[src/rtl/cnn_layer_sequencer.sv]
// CNN accelerator load/run sequencer: region write strobes, layer start/done
// handshake and host status/control registers.
module cnn_layer_sequencer #(
    parameter int NUM_LAYERS = 4,
    parameter int CNT_W      = 18,
    parameter int INPUT_SIZE = 10000,
    parameter int L1_SIZE    = 400,
    parameter int L2_SIZE    = 12800,
    parameter int L3_SIZE    = 230400,
    parameter int L4_SIZE    = 10600
) (
    input  logic                  clk,
    input  logic                  reset,
    input  logic                  chipselect,
    input  logic                  write,
    input  logic                  read,
    input  logic [2:0]            address,
    input  logic [7:0]            writedata,
    output logic [4:0]            mem_we,
    output logic [CNT_W-1:0]      mem_offset,
    output logic [NUM_LAYERS-1:0] layer_start,
    input  logic [NUM_LAYERS-1:0] layer_done,
    output logic [7:0]            readdata,
    output logic                  irq
);

    localparam int IW = (NUM_LAYERS > 1) ? $clog2(NUM_LAYERS) : 1;
    localparam logic [CNT_W-1:0] SZ [5] = '{
        CNT_W'(INPUT_SIZE), CNT_W'(L1_SIZE), CNT_W'(L2_SIZE),
        CNT_W'(L3_SIZE), CNT_W'(L4_SIZE)
    };

    typedef enum logic [1:0] {
        S_LOAD,
        S_RUN,
        S_WAIT,
        S_FINISHED
    } state_e;

    state_e           state_q, state_d;
    logic [CNT_W-1:0] cnt_q [5];
    logic [CNT_W-1:0] cnt_d [5];
    logic [4:0]       loaded_q, loaded_d;
    logic [IW-1:0]    idx_q, idx_d;
    logic             rvalid_q, rvalid_d;
    logic             ovf_q, ovf_d;
    logic             berr_q, berr_d;
    logic [7:0]       rdata_q, rdata_d;

    logic wr, rd, idle, busy, err_ovf, err_busy, full_clr;
    logic [7:0] status;
    logic unused_wd;

    assign unused_wd = ^writedata[7:2];
    assign wr   = chipselect && write;
    assign rd   = chipselect && read;
    assign idle = (state_q == S_LOAD) || (state_q == S_FINISHED);
    assign busy = (state_q == S_RUN) || (state_q == S_WAIT);
    assign status = {3'(idx_q), berr_q, ovf_q, rvalid_q, busy, &loaded_q};

    always_comb begin
        state_d    = state_q;
        cnt_d      = cnt_q;
        loaded_d   = loaded_q;
        idx_d      = idx_q;
        rvalid_d   = rvalid_q;
        ovf_d      = ovf_q;
        berr_d     = berr_q;
        rdata_d    = 8'h00;
        mem_we     = 5'b0;
        mem_offset = '0;
        err_ovf    = 1'b0;
        err_busy   = 1'b0;
        full_clr   = 1'b0;

        for (int r = 0; r < 5; r++) begin
            if (wr && address == 3'(r)) begin
                if (!idle) begin
                    err_busy = 1'b1;
                end else if (cnt_q[r] < SZ[r]) begin
                    mem_we[r]  = 1'b1;
                    mem_offset = cnt_q[r];
                    cnt_d[r]   = cnt_q[r] + CNT_W'(1);
                    if ((cnt_q[r] + CNT_W'(1)) == SZ[r])
                        loaded_d[r] = 1'b1;
                end else begin
                    err_ovf = 1'b1;
                end
            end
        end

        if (wr && address == 3'd6) begin
            if (!idle) begin
                err_busy = 1'b1;
            end else if (writedata[1]) begin
                full_clr = 1'b1;
                for (int r = 0; r < 5; r++)
                    cnt_d[r] = '0;
                loaded_d = 5'b0;
                rvalid_d = 1'b0;
                ovf_d    = 1'b0;
                berr_d   = 1'b0;
            end else if (writedata[0]) begin
                cnt_d[0]    = '0;
                loaded_d[0] = 1'b0;
                rvalid_d    = 1'b0;
            end
        end

        // Read-to-clear loses to an error raised in the same cycle
        if (rd && address == 3'd5) begin
            rdata_d = status;
            ovf_d   = 1'b0;
            berr_d  = 1'b0;
        end
        if (err_ovf)
            ovf_d = 1'b1;
        if (err_busy)
            berr_d = 1'b1;

        unique case (state_q)
            S_LOAD: begin
                if (&loaded_d) begin
                    state_d = S_RUN;
                    idx_d   = '0;
                end
            end
            S_FINISHED: begin
                if (full_clr) begin
                    state_d = S_LOAD;
                end else if (loaded_d[0] && !loaded_q[0]) begin
                    state_d = S_RUN;
                    idx_d   = '0;
                end
            end
            S_RUN: begin
                state_d = S_WAIT;
            end
            S_WAIT: begin
                if (layer_done[idx_q]) begin
                    if (idx_q == IW'(NUM_LAYERS - 1)) begin
                        rvalid_d = 1'b1;
                        state_d  = S_FINISHED;
                    end else begin
                        idx_d   = idx_q + IW'(1);
                        state_d = S_RUN;
                    end
                end
            end
            default: state_d = S_LOAD;
        endcase
    end

    always_ff @(posedge clk) begin
        if (reset) begin
            state_q  <= S_LOAD;
            for (int r = 0; r < 5; r++)
                cnt_q[r] <= '0;
            loaded_q <= 5'b0;
            idx_q    <= '0;
            rvalid_q <= 1'b0;
            ovf_q    <= 1'b0;
            berr_q   <= 1'b0;
            rdata_q  <= 8'h00;
        end else begin
            state_q  <= state_d;
            cnt_q    <= cnt_d;
            loaded_q <= loaded_d;
            idx_q    <= idx_d;
            rvalid_q <= rvalid_d;
            ovf_q    <= ovf_d;
            berr_q   <= berr_d;
            rdata_q  <= rdata_d;
        end
    end

    assign layer_start = (state_q == S_RUN) ?
                         (NUM_LAYERS'(1) << idx_q) : '0;
    assign readdata    = rdata_q;
    assign irq         = rvalid_q;

endmodule

[config.mk]
export PLATFORM = asap7
export DESIGN_NAME = cnn_layer_sequencer
export DESIGN_NICKNAME = d
export VERILOG_FILES = /design/src/rtl/cnn_layer_sequencer.sv
export SDC_FILE = /design/constraint.sdc
export NUM_CORES = 1
export LEC_CHECK = 0
export BUFFER_PORTS_ARGS = -buffer_cell BUFx2_ASAP7_75t_R
export CELL_PAD_IN_SITES_DETAIL_PLACEMENT = 1
export CELL_PAD_IN_SITES_GLOBAL_PLACEMENT = 2
export CORE_MARGIN = 0.75
export CORE_UTILIZATION = 43
export CORNER = BC
export DETAILED_ROUTE_END_ITERATION = 10
export HOLD_SLACK_MARGIN = 5.0
export PLACE_DENSITY = 0.93
export SLEW_MARGIN = 20
export SYNTH_ARGS = -nofsm -noshare
export SYNTH_HDL_FRONTEND = slang
export SYNTH_SLANG_ARGS = --single-unit
[constraint.sdc]
# times in ps, capacitances in fF
create_clock -name clk -period 500 [get_ports clk]
set_clock_uncertainty 20 [all_clocks]
set_input_delay 0 -clock clk [delete_from_list [all_inputs] [get_ports clk]]
set_output_delay 0 -clock clk [all_outputs]
set_load 2 [all_outputs]
# --- Yosys cells after proc, flatten, opt, wreduce, memory -nomap -nowiden ---
# Cells that the tools add are included.
word_totals:
  ff_bits: 110
  wordCells: 210
classes:
  n_addsub: 6
  magnitude_cmp: 6
  eq_ne: 21
  shifts: 1
  n_mux: 133
  n_bitwise: 1
  n_reduce_logical: 29
ops:
  columns: ["operator", "n"]
  rows:
  - ["$mux W18", 32]
  - ["$mux W90", 2]
  - ["$add A18 B1 Y18 const B", 5]
  - ["$mux W1", 81]
  - ["$mux W72", 1]
  - ["$eq A18 B14 Y1 const B", 3]
  - ["$lt A18 B14 Y1 const B", 3]
  - ["$reduce_bool A3 Y1", 7]
  - ["$mux W2", 10]
  - ["$eq A18 B18 Y1 const B", 1]
  - ["$eq A18 B9 Y1 const B", 1]
  - ["$lt A18 B18 Y1 const B", 1]
  - ["$lt A18 B9 Y1 const B", 1]
  - ["$logic_and A1 B1 Y1", 10]
  - ["$mux W5", 2]
  - ["$reduce_and A5 Y1", 2]
  - ["$eq A3 B3 Y1 const B", 3]
  - ["$reduce_and A3 Y1", 3]
  - ["$mux W4", 2]
  - ["$pmux W2 S4", 1]
  - ["$eq A2 B2 Y1 const B", 3]
  - ["$eq A3 B2 Y1 const B", 2]
  - ["$ne A2 B1 Y1 const B", 3]
  - ["$pmux W2 S3", 1]
  - ["15 further kinds", 17]

# --- Logic depth before layout (Yosys ltp) ---
# Gate-level depths: netlist (run 1).
depth:
  depth_word: 18
  depth_mapped: 11
  ltp_nobuf: 10

# --- Worst setup path before layout (run 1) ---
# No wires, ideal clock.
synth_path:
  kind: "register -> register"
  from: "register state_q[0]"
  to: "register idx_q[0]"
  setup_time_ps: 14.3
  t_arrival_ps: 277.1
  required_time_ps: 465.7
  setup_slack_ps: 188.6
  path_stages_with_launch: 10
  path_buffers: 1
  synth_period_minus_slack_ps: 311.4
  path_cell_list: "DFFHQNx1 -> BUFx6f -> XOR2x2 -> OR5x1 -> OR5x1 -> OA21x2 -> OR5x1 -> OA31x2 -> OR4x1 -> AOI21x1"
synth_between:
  elab_chain_cells: 11
synth_rtl:
  columns: ["item", "line", "text"]
  rows:
  - ["start: declaration", "40", "state_e state_q, state_d;"]
  - ["start signal: assignment", "166", "state_q <= state_d;"]
  - ["$eq A2 B2 Y1 / $logic_not A2 Y1 (equally long branches)", "57, 121", null]
  - ["$logic_or A1 B1 Y1", "57", "assign idle = (state_q == S_LOAD) || (state_q == S_FINISHED);"]
  - ["$mux W1", "78", "if (!idle) begin"]
  - ["$mux W1", "77", "if (wr && address == 3'(r)) begin"]
  - ["$mux W1", "103", "end else if (writedata[0]) begin"]
  - ["$mux W1", "95", "end else if (writedata[1]) begin"]
  - ["$mux W5", "93", "if (!idle) begin"]
  - ["$mux W5", "92", "if (wr && address == 3'd6) begin"]
  - ["$reduce_and A5 Y1 / $logic_and A1 B1 Y1 (equally long branches)", "123, 131", null]
  - ["$ne A2 B1 Y1 (no source line)", null, null]
  - ["$reduce_and A6 Y1 (no source line)", null, null]
  - ["end signal: assignment", "169", "idx_q <= idx_d;"]
  - ["end: declaration", "44", "logic [IW-1:0] idx_q, idx_d;"]
# Several ways; a longest one is shown, not always the timed one.
# A chain may end at the register's enable or synchronous reset.

# --- Final worst setup path (run 1) ---
layout_path:
  from: "register state_q[1]"
  to: "register idx_q[0]"
# The elaborated chain is that of the path after synthesis.

==> results of run 1 <==
==> registers in the layout, summed over array words and instances (netlist names) <==
signal,flops
readdata,7
berr_q,1
idx_q,2
irq,1
cnt_q,90
ovf_q,1
loaded_q,5
state_q,2
==> cell families after synthesis <==
logic type | share of synthesized area
simple gates | 0.331
flops | 0.401
compound gates | 0.163
buf+inv | 0.0522
xor+xnor | 0.0526
other cells | 0.000551
==> worst max-delay path, cell delays in order, from the launching register on <==
cell and delay (ps):
DFFHQNx1 60, XOR2x2 34, OR5x1 58, OR4x1 44, OR4x1 32, OA31x2 23
OA31x2 27, OR4x1 30, AOI21x1 9, BUFx2 14
==> final cells by class <==
class	instances	area share
Tie cell	1	0.000489
Clock buffer	10	0.0129
Multi-Input combinational cell	414	0.485
Sequential cell	109	0.355
Clock inverter	6	0.00978
Tap cell	100	0.0326
Inverter	49	0.0241
Timing Repair Buffer	98	0.0803
==> power by group through the flow <==
stage          clock [uW]  combinational (uW)  sequential (uW)
2_1_floorplan           0                16.9              341
3_3_place_gp            0                21.2              341
3_5_place_dp            0                21.4              341
4_1_cts               195                27.0              328
5_1_grt               205                28.4              328
6_report              194                27.3              328
==> cells in the final DEF (no fill, tap or decap), types with 11 or more instances in the layout <==
cell	Yosys	final
AND2x2	24	24
AND3x1	51	51
AO21x1	11	11
BUFx2	22	95
DFFHQNx1	109	109
INVx1	48	48
NAND2x1	41	41
NOR2x1	55	55
OA211x2	11	11
OA22x2	13	13
OAI21x1	23	23
OR2x2	25	25
OR3x1	41	41
OR4x1	18	18
OR5x1	16	16
XNOR2x2	17	17
==> per-layer routing <==
layer	vias up	routed length, um
M7	-	0
M6	0	0
M5	0	50
M4	54	117
M3	244	937
M2	3259	688
M1	2263	-
==> worst max path at each step <==
stage                                  from               endpoint  slack, ps  cells after the start
finish              state_q[1]$_SDFFE_PP0P_  idx_q[0]$_SDFFE_PP0P_        136                      9
global route        state_q[0]$_SDFFE_PP0P_          mem_offset[9]        126                      7
CTS                 state_q[1]$_SDFFE_PP0P_  idx_q[0]$_SDFFE_PP0P_        139                      9
detailed placement  state_q[1]$_SDFFE_PP0P_  idx_q[0]$_SDFFE_PP0P_        152                      8
global placement    state_q[1]$_SDFFE_PP0P_  idx_q[0]$_SDFFE_PP0P_        155                      8
floorplan           state_q[0]$_SDFFE_PP0P_  idx_q[0]$_SDFFE_PP0P_        189                      9
==> per-stage QoR <==
| stage | std cells | hold slack (ps) | utilization | total power (uW) |
|---|---|---|---|---|
| after detailed placement | 724 | 1.18 | 0.459 | 363 |
| after global routing | 787 | 8.59 | 0.489 | 561 |
| after floorplan | 598 | -8.56 | - | 358 |
| after CTS | 787 | 5.78 | 0.489 | 550 |
| after global placement | 724 | 1.55 | 0.459 | 363 |
| final | 787 | 10.3 | 0.489 | 549 |
==> reports/results.txt, run 1 <==
P_sw: 143 uW
Worst EP arrival: 389 ps
Synth Area per Inst: 0.133 um2
Syn Nets: 618
Final WS setup: 136 ps
R2R depth: 9
Count of cell types in the netlist: 36
Detailed Route Iter0 Violations: 142
Reg clk slew, reported paths: 25 ps
M3 global-route usage: 0.213
Seq pwr share: 0.597
Sw Share: 0.260
Prevailing post-synth register cell: DFFHQNx1
Post-route cell area: 89.5 um2
Largest net degree at the start of global routing: 29
Leak: 0.0551 uW
Worst VDD drop: 0.00196 V
R2R setup slack: 136 ps
Grt total ovfl: 0
Sequential Area: 31.8 um2
GPL Wtd Cong: 0.591
Clk root buf: BUFx4
Hold buffers post-CTS: 47
RR Startpoint: state_q[1]$_SDFFE_PP0P_
Max cap viols: 0
Sequential area share after synthesis: 0.401
Setup TNS: 0 ps
Synth Register Bits: 109
M2 usage: 0.210
Share of the synthesized area in the top cell type: 0.401
Initial Util: 0.434
FF-to-FF End: idx_q[0]$_SDFFE_PP0P_
DRT Pass-1 Iters: 4
Syn. warnings: 1
Placeable Area: 183 um2
Hold_sp: read
Worst hold path cell count: 7
Die W: 15.1 um
Ys async rst share: 0
Combinational Power Share: 0.050
Top post-synthesis cells by count: DFFHQNx1, NOR2x1, AND3x1
Num CTS Buffers: 9
# nets final: 702
Crit path required time: 525 ps
Post-route minimum period: 364 ps
Vias after detailed routing: 5820
Multi-input gate area: 43.4 um2
H-tree Lvls: 3
First-pass GRT wire length: 2840 um
Post-DP HPWL: 1280 um
Port bufs: 48
Fillers: 1213
Slew headroom: 0.530
P&R area growth vs syn: 12.8%
Hold Path End: readdata[5]$_SDFF_PP0_
Final Hold Viols: 0
DRC violations left: 0
CTS tree: built
Status: complete, no violations
PwrDens: 6140 nW/um2
Layout cell share with drive strength beyond 1: 0.338
M4 Use GR: 0.0204
Placed cell areas: 84.0 um2
Max FO, Critical Path: 10
Power share of the clock group: 0.353
Most common cell in the netlist: DFFHQNx1
RSZ-0062 raised after global routing: no
Vias in the first global route: 5664
Worst-skew pair later-pin latency: 53 ps
Clock sinks: 109
Die height: 15.1 um
Wire per inst: 2.28 um
Crit path kind: flip-flop to flip-flop
Ranking of synthesized cells by area: DFFHQNx1, NOR2x1, AND3x1, NAND2x1, OR3x1
Total setup buffers inserted after CTS: 0
Slew Viols, Final: 0
Slew @ Worst Pin: 150 ps
Max Root-Sink Buffers: 2
Post-Place Setup Slack: 152 ps
Leading area contributor after synthesis: DFFHQNx1
Rows: 50
Post-CTS resize count: 0
Top Usage Layer GRT: M3
Antenna diodes: 0
Post-DRT Antenna Nets: 0
Post-Route WL: 1790 um
Crit. End Element: flip-flop
Crit start category: flip-flop
P_int: 406 uW
Fmax: 2750 MHz
Synth Instances: 598
Die area: 227 um2
IO Pins: 56
Post-DR vias/cell: 7.40
Fin crit share: 0.728
Cell Area, Synth: 79.3 um2
Worst Hold Class: input port to flip-flop
# setup viols final: 0
All-Layer GR Usage: 0.0979
No activity file was read; power rests on OpenSTA's default activity.
==> run 2, diff against run 1 <==
- CORE_UTILIZATION: 43 -> 40
- PLACE_DENSITY: 0.93 -> 0.88
- clock period: 500 -> 357 ps (I/O delays scaled with it)
==> reports/results.txt, run 2 (same netlist as run 1, synthesis figures left out) <==
First-pass GRT wire length: 2890 um
Vias after detailed routing: 5846
Post-DP HPWL: 1300 um
DRC violations left: 0
Slew Viols, Final: 0
Num CTS Buffers: 9
Combinational Power Share: 0.048
Clk root buf: BUFx4
Post-route cell area: 90.9 um2
M2 usage: 0.204
Rows: 51
Antenna diodes: 0
# setup viols final: 0
Max FO, Critical Path: 17
M4 Use GR: 0.0163
Largest register FFs: 90
Fin crit share: 0.932
Worst hold path cell count: 7
Worst-skew pair later-pin latency: 52 ps
DRT Pass-1 Iters: 3
Fmax: 3010 MHz
Most common cell after layout, fill and taps aside: DFFHQNx1
Post-Route WL: 1820 um
Biggest register: cnt_q
Reg clk slew, reported paths: 27 ps
Initial Util: 0.410
Layout cell share with drive strength beyond 1: 0.343
Slew @ Worst Pin: 76.5 ps
Clock sinks: 109
Die area: 243 um2
Vias in the first global route: 5563
Slew headroom: 0.761
RSZ-0062 raised after global routing: no
Top Usage Layer GRT: M2
Final Hold Viols: 0
Detailed Route Iter0 Violations: 123
Crit path max-delay family: buffers and inverters
M3 global-route usage: 0.202
H-tree Lvls: 3
Die W: 15.6 um
CP Cell Sequence: XOR2x2 -> OR5x1 -> BUFx3 -> OR2x2 -> BUFx3 -> INVx1 -> AO21x1 -> OAI21x1 -> BUFx2
Hold_sp: writedata[1]
Crit path kind: flip-flop to output port
Placed cell areas: 84.7 um2
Leak: 0.0566 uW
Worst VDD drop: 0.00337 V
Post-CTS resize count: 0
Hold Path End: cnt_q[88]$_SDFF_PP0_
Grt total ovfl: 0
Worst EP arrival: 313 ps
Worst Hold Class: input port to flip-flop
R2R setup slack: 24 ps
CTS tree: built
Power share of the clock group: 0.392
PwrDens: 9030 nW/um2
Crit path required time: 337 ps
Post-DR vias/cell: 7.35
Crit. End Element: output port
Wire per inst: 2.29 um
Placeable Area: 193 um2
IO Pins: 56
Post-DRT Antenna Nets: 0
Port bufs: 48
All-Layer GR Usage: 0.0924
RR Startpoint: state_q[0]$_SDFFE_PP0P_
P&R area growth vs syn: 14.6%
P_int: 622 uW
WP buf/inv: 4
Largest stage delay, worst path: 44 ps
Largest net degree at the start of global routing: 42
Post-route minimum period: 333 ps
Non-filler instance count after layout: 795
Max Root-Sink Buffers: 2
# nets final: 708
Post-Place Cells: 732
P_sw: 199 uW
Seq pwr share: 0.559
Crit start category: flip-flop
R2R depth: 9
Max cap viols: 0
GPL Wtd Cong: 0.559
Setup TNS: 0 ps
Sw Share: 0.242
Slowest-stage cell, CP: DFFHQNx1
Die height: 15.6 um
FF-to-FF End: idx_q[0]$_SDFFE_PP0P_
Most used cell, CP: BUFx3
Status: complete, no violations
Leading cell types in the layout, fill and taps excluded: DFFHQNx1, BUFx2, NOR2x1, AND3x1, INVx1
run 2: area by class of cell:
class                      instances  area, um2
clock inverter                     5      0.948
tap                              102       2.97
clock buffer                      11       1.79
fill                            1246        102
tie                                1     0.0437
inverter                          49       2.16
sequential                       109       31.8
multi-input combinational        414       43.4
timing repair buffer             104       7.83
run 2: routing by layer:
metal / vias up / wire [um]
M1: 2275 / -
M2: 3301 / 725
M3: 234 / 949
M4: 36 / 109
M5: 0 / 35
M6: 0 / 0
M7: - / 0
run 2: worst max-delay path by stage:
stage / to / cells past startpoint / from
5_1_grt: mem_offset[9] / 9 / state_q[1]$_SDFFE_PP0P_
6_report: mem_offset[9] / 9 / state_q[0]$_SDFFE_PP0P_
3_3_place_gp: idx_q[0]$_SDFFE_PP0P_ / 8 / state_q[1]$_SDFFE_PP0P_
2_1_floorplan: idx_q[0]$_SDFFE_PP0P_ / 9 / state_q[0]$_SDFFE_PP0P_
3_5_place_dp: idx_q[0]$_SDFFE_PP0P_ / 8 / state_q[1]$_SDFFE_PP0P_
4_1_cts: mem_offset[9] / 9 / state_q[1]$_SDFFE_PP0P_
run 2: through the flow:
stage	utilization	hold WS (ps)	setup slack, ps	power (uW)
after global placement	0.438	0.189	44.8	509
after floorplan	-	-8.56	45.6	502
after detailed placement	0.438	0.134	41.7	509
after CTS	0.470	5.84	24.9	823
after global routing	0.470	8.09	13.6	840
final	0.470	7.57	24.2	821
run 2: worst min-delay path: stages:
cell and delay (ps):
BUFx2 10, BUFx2 12, BUFx2 15, AO21x1 19, AO21x1 12, BUFx2 16
NOR2x1 8
run 2: power groups by stage:
stage | sequential, uW | combinational, uW | clock [uW]
final | 459 | 39.6 | 322
after global routing | 459 | 41.4 | 339
after CTS | 459 | 39.1 | 325
after detailed placement | 478 | 30.9 | 0
after global placement | 478 | 30.8 | 0
after floorplan | 478 | 23.6 | 0
run 2: repair_timing:
action,CTS,global route
hold buffers,47,0
hold endpoints to repair,106,0
setup buffers,0,0
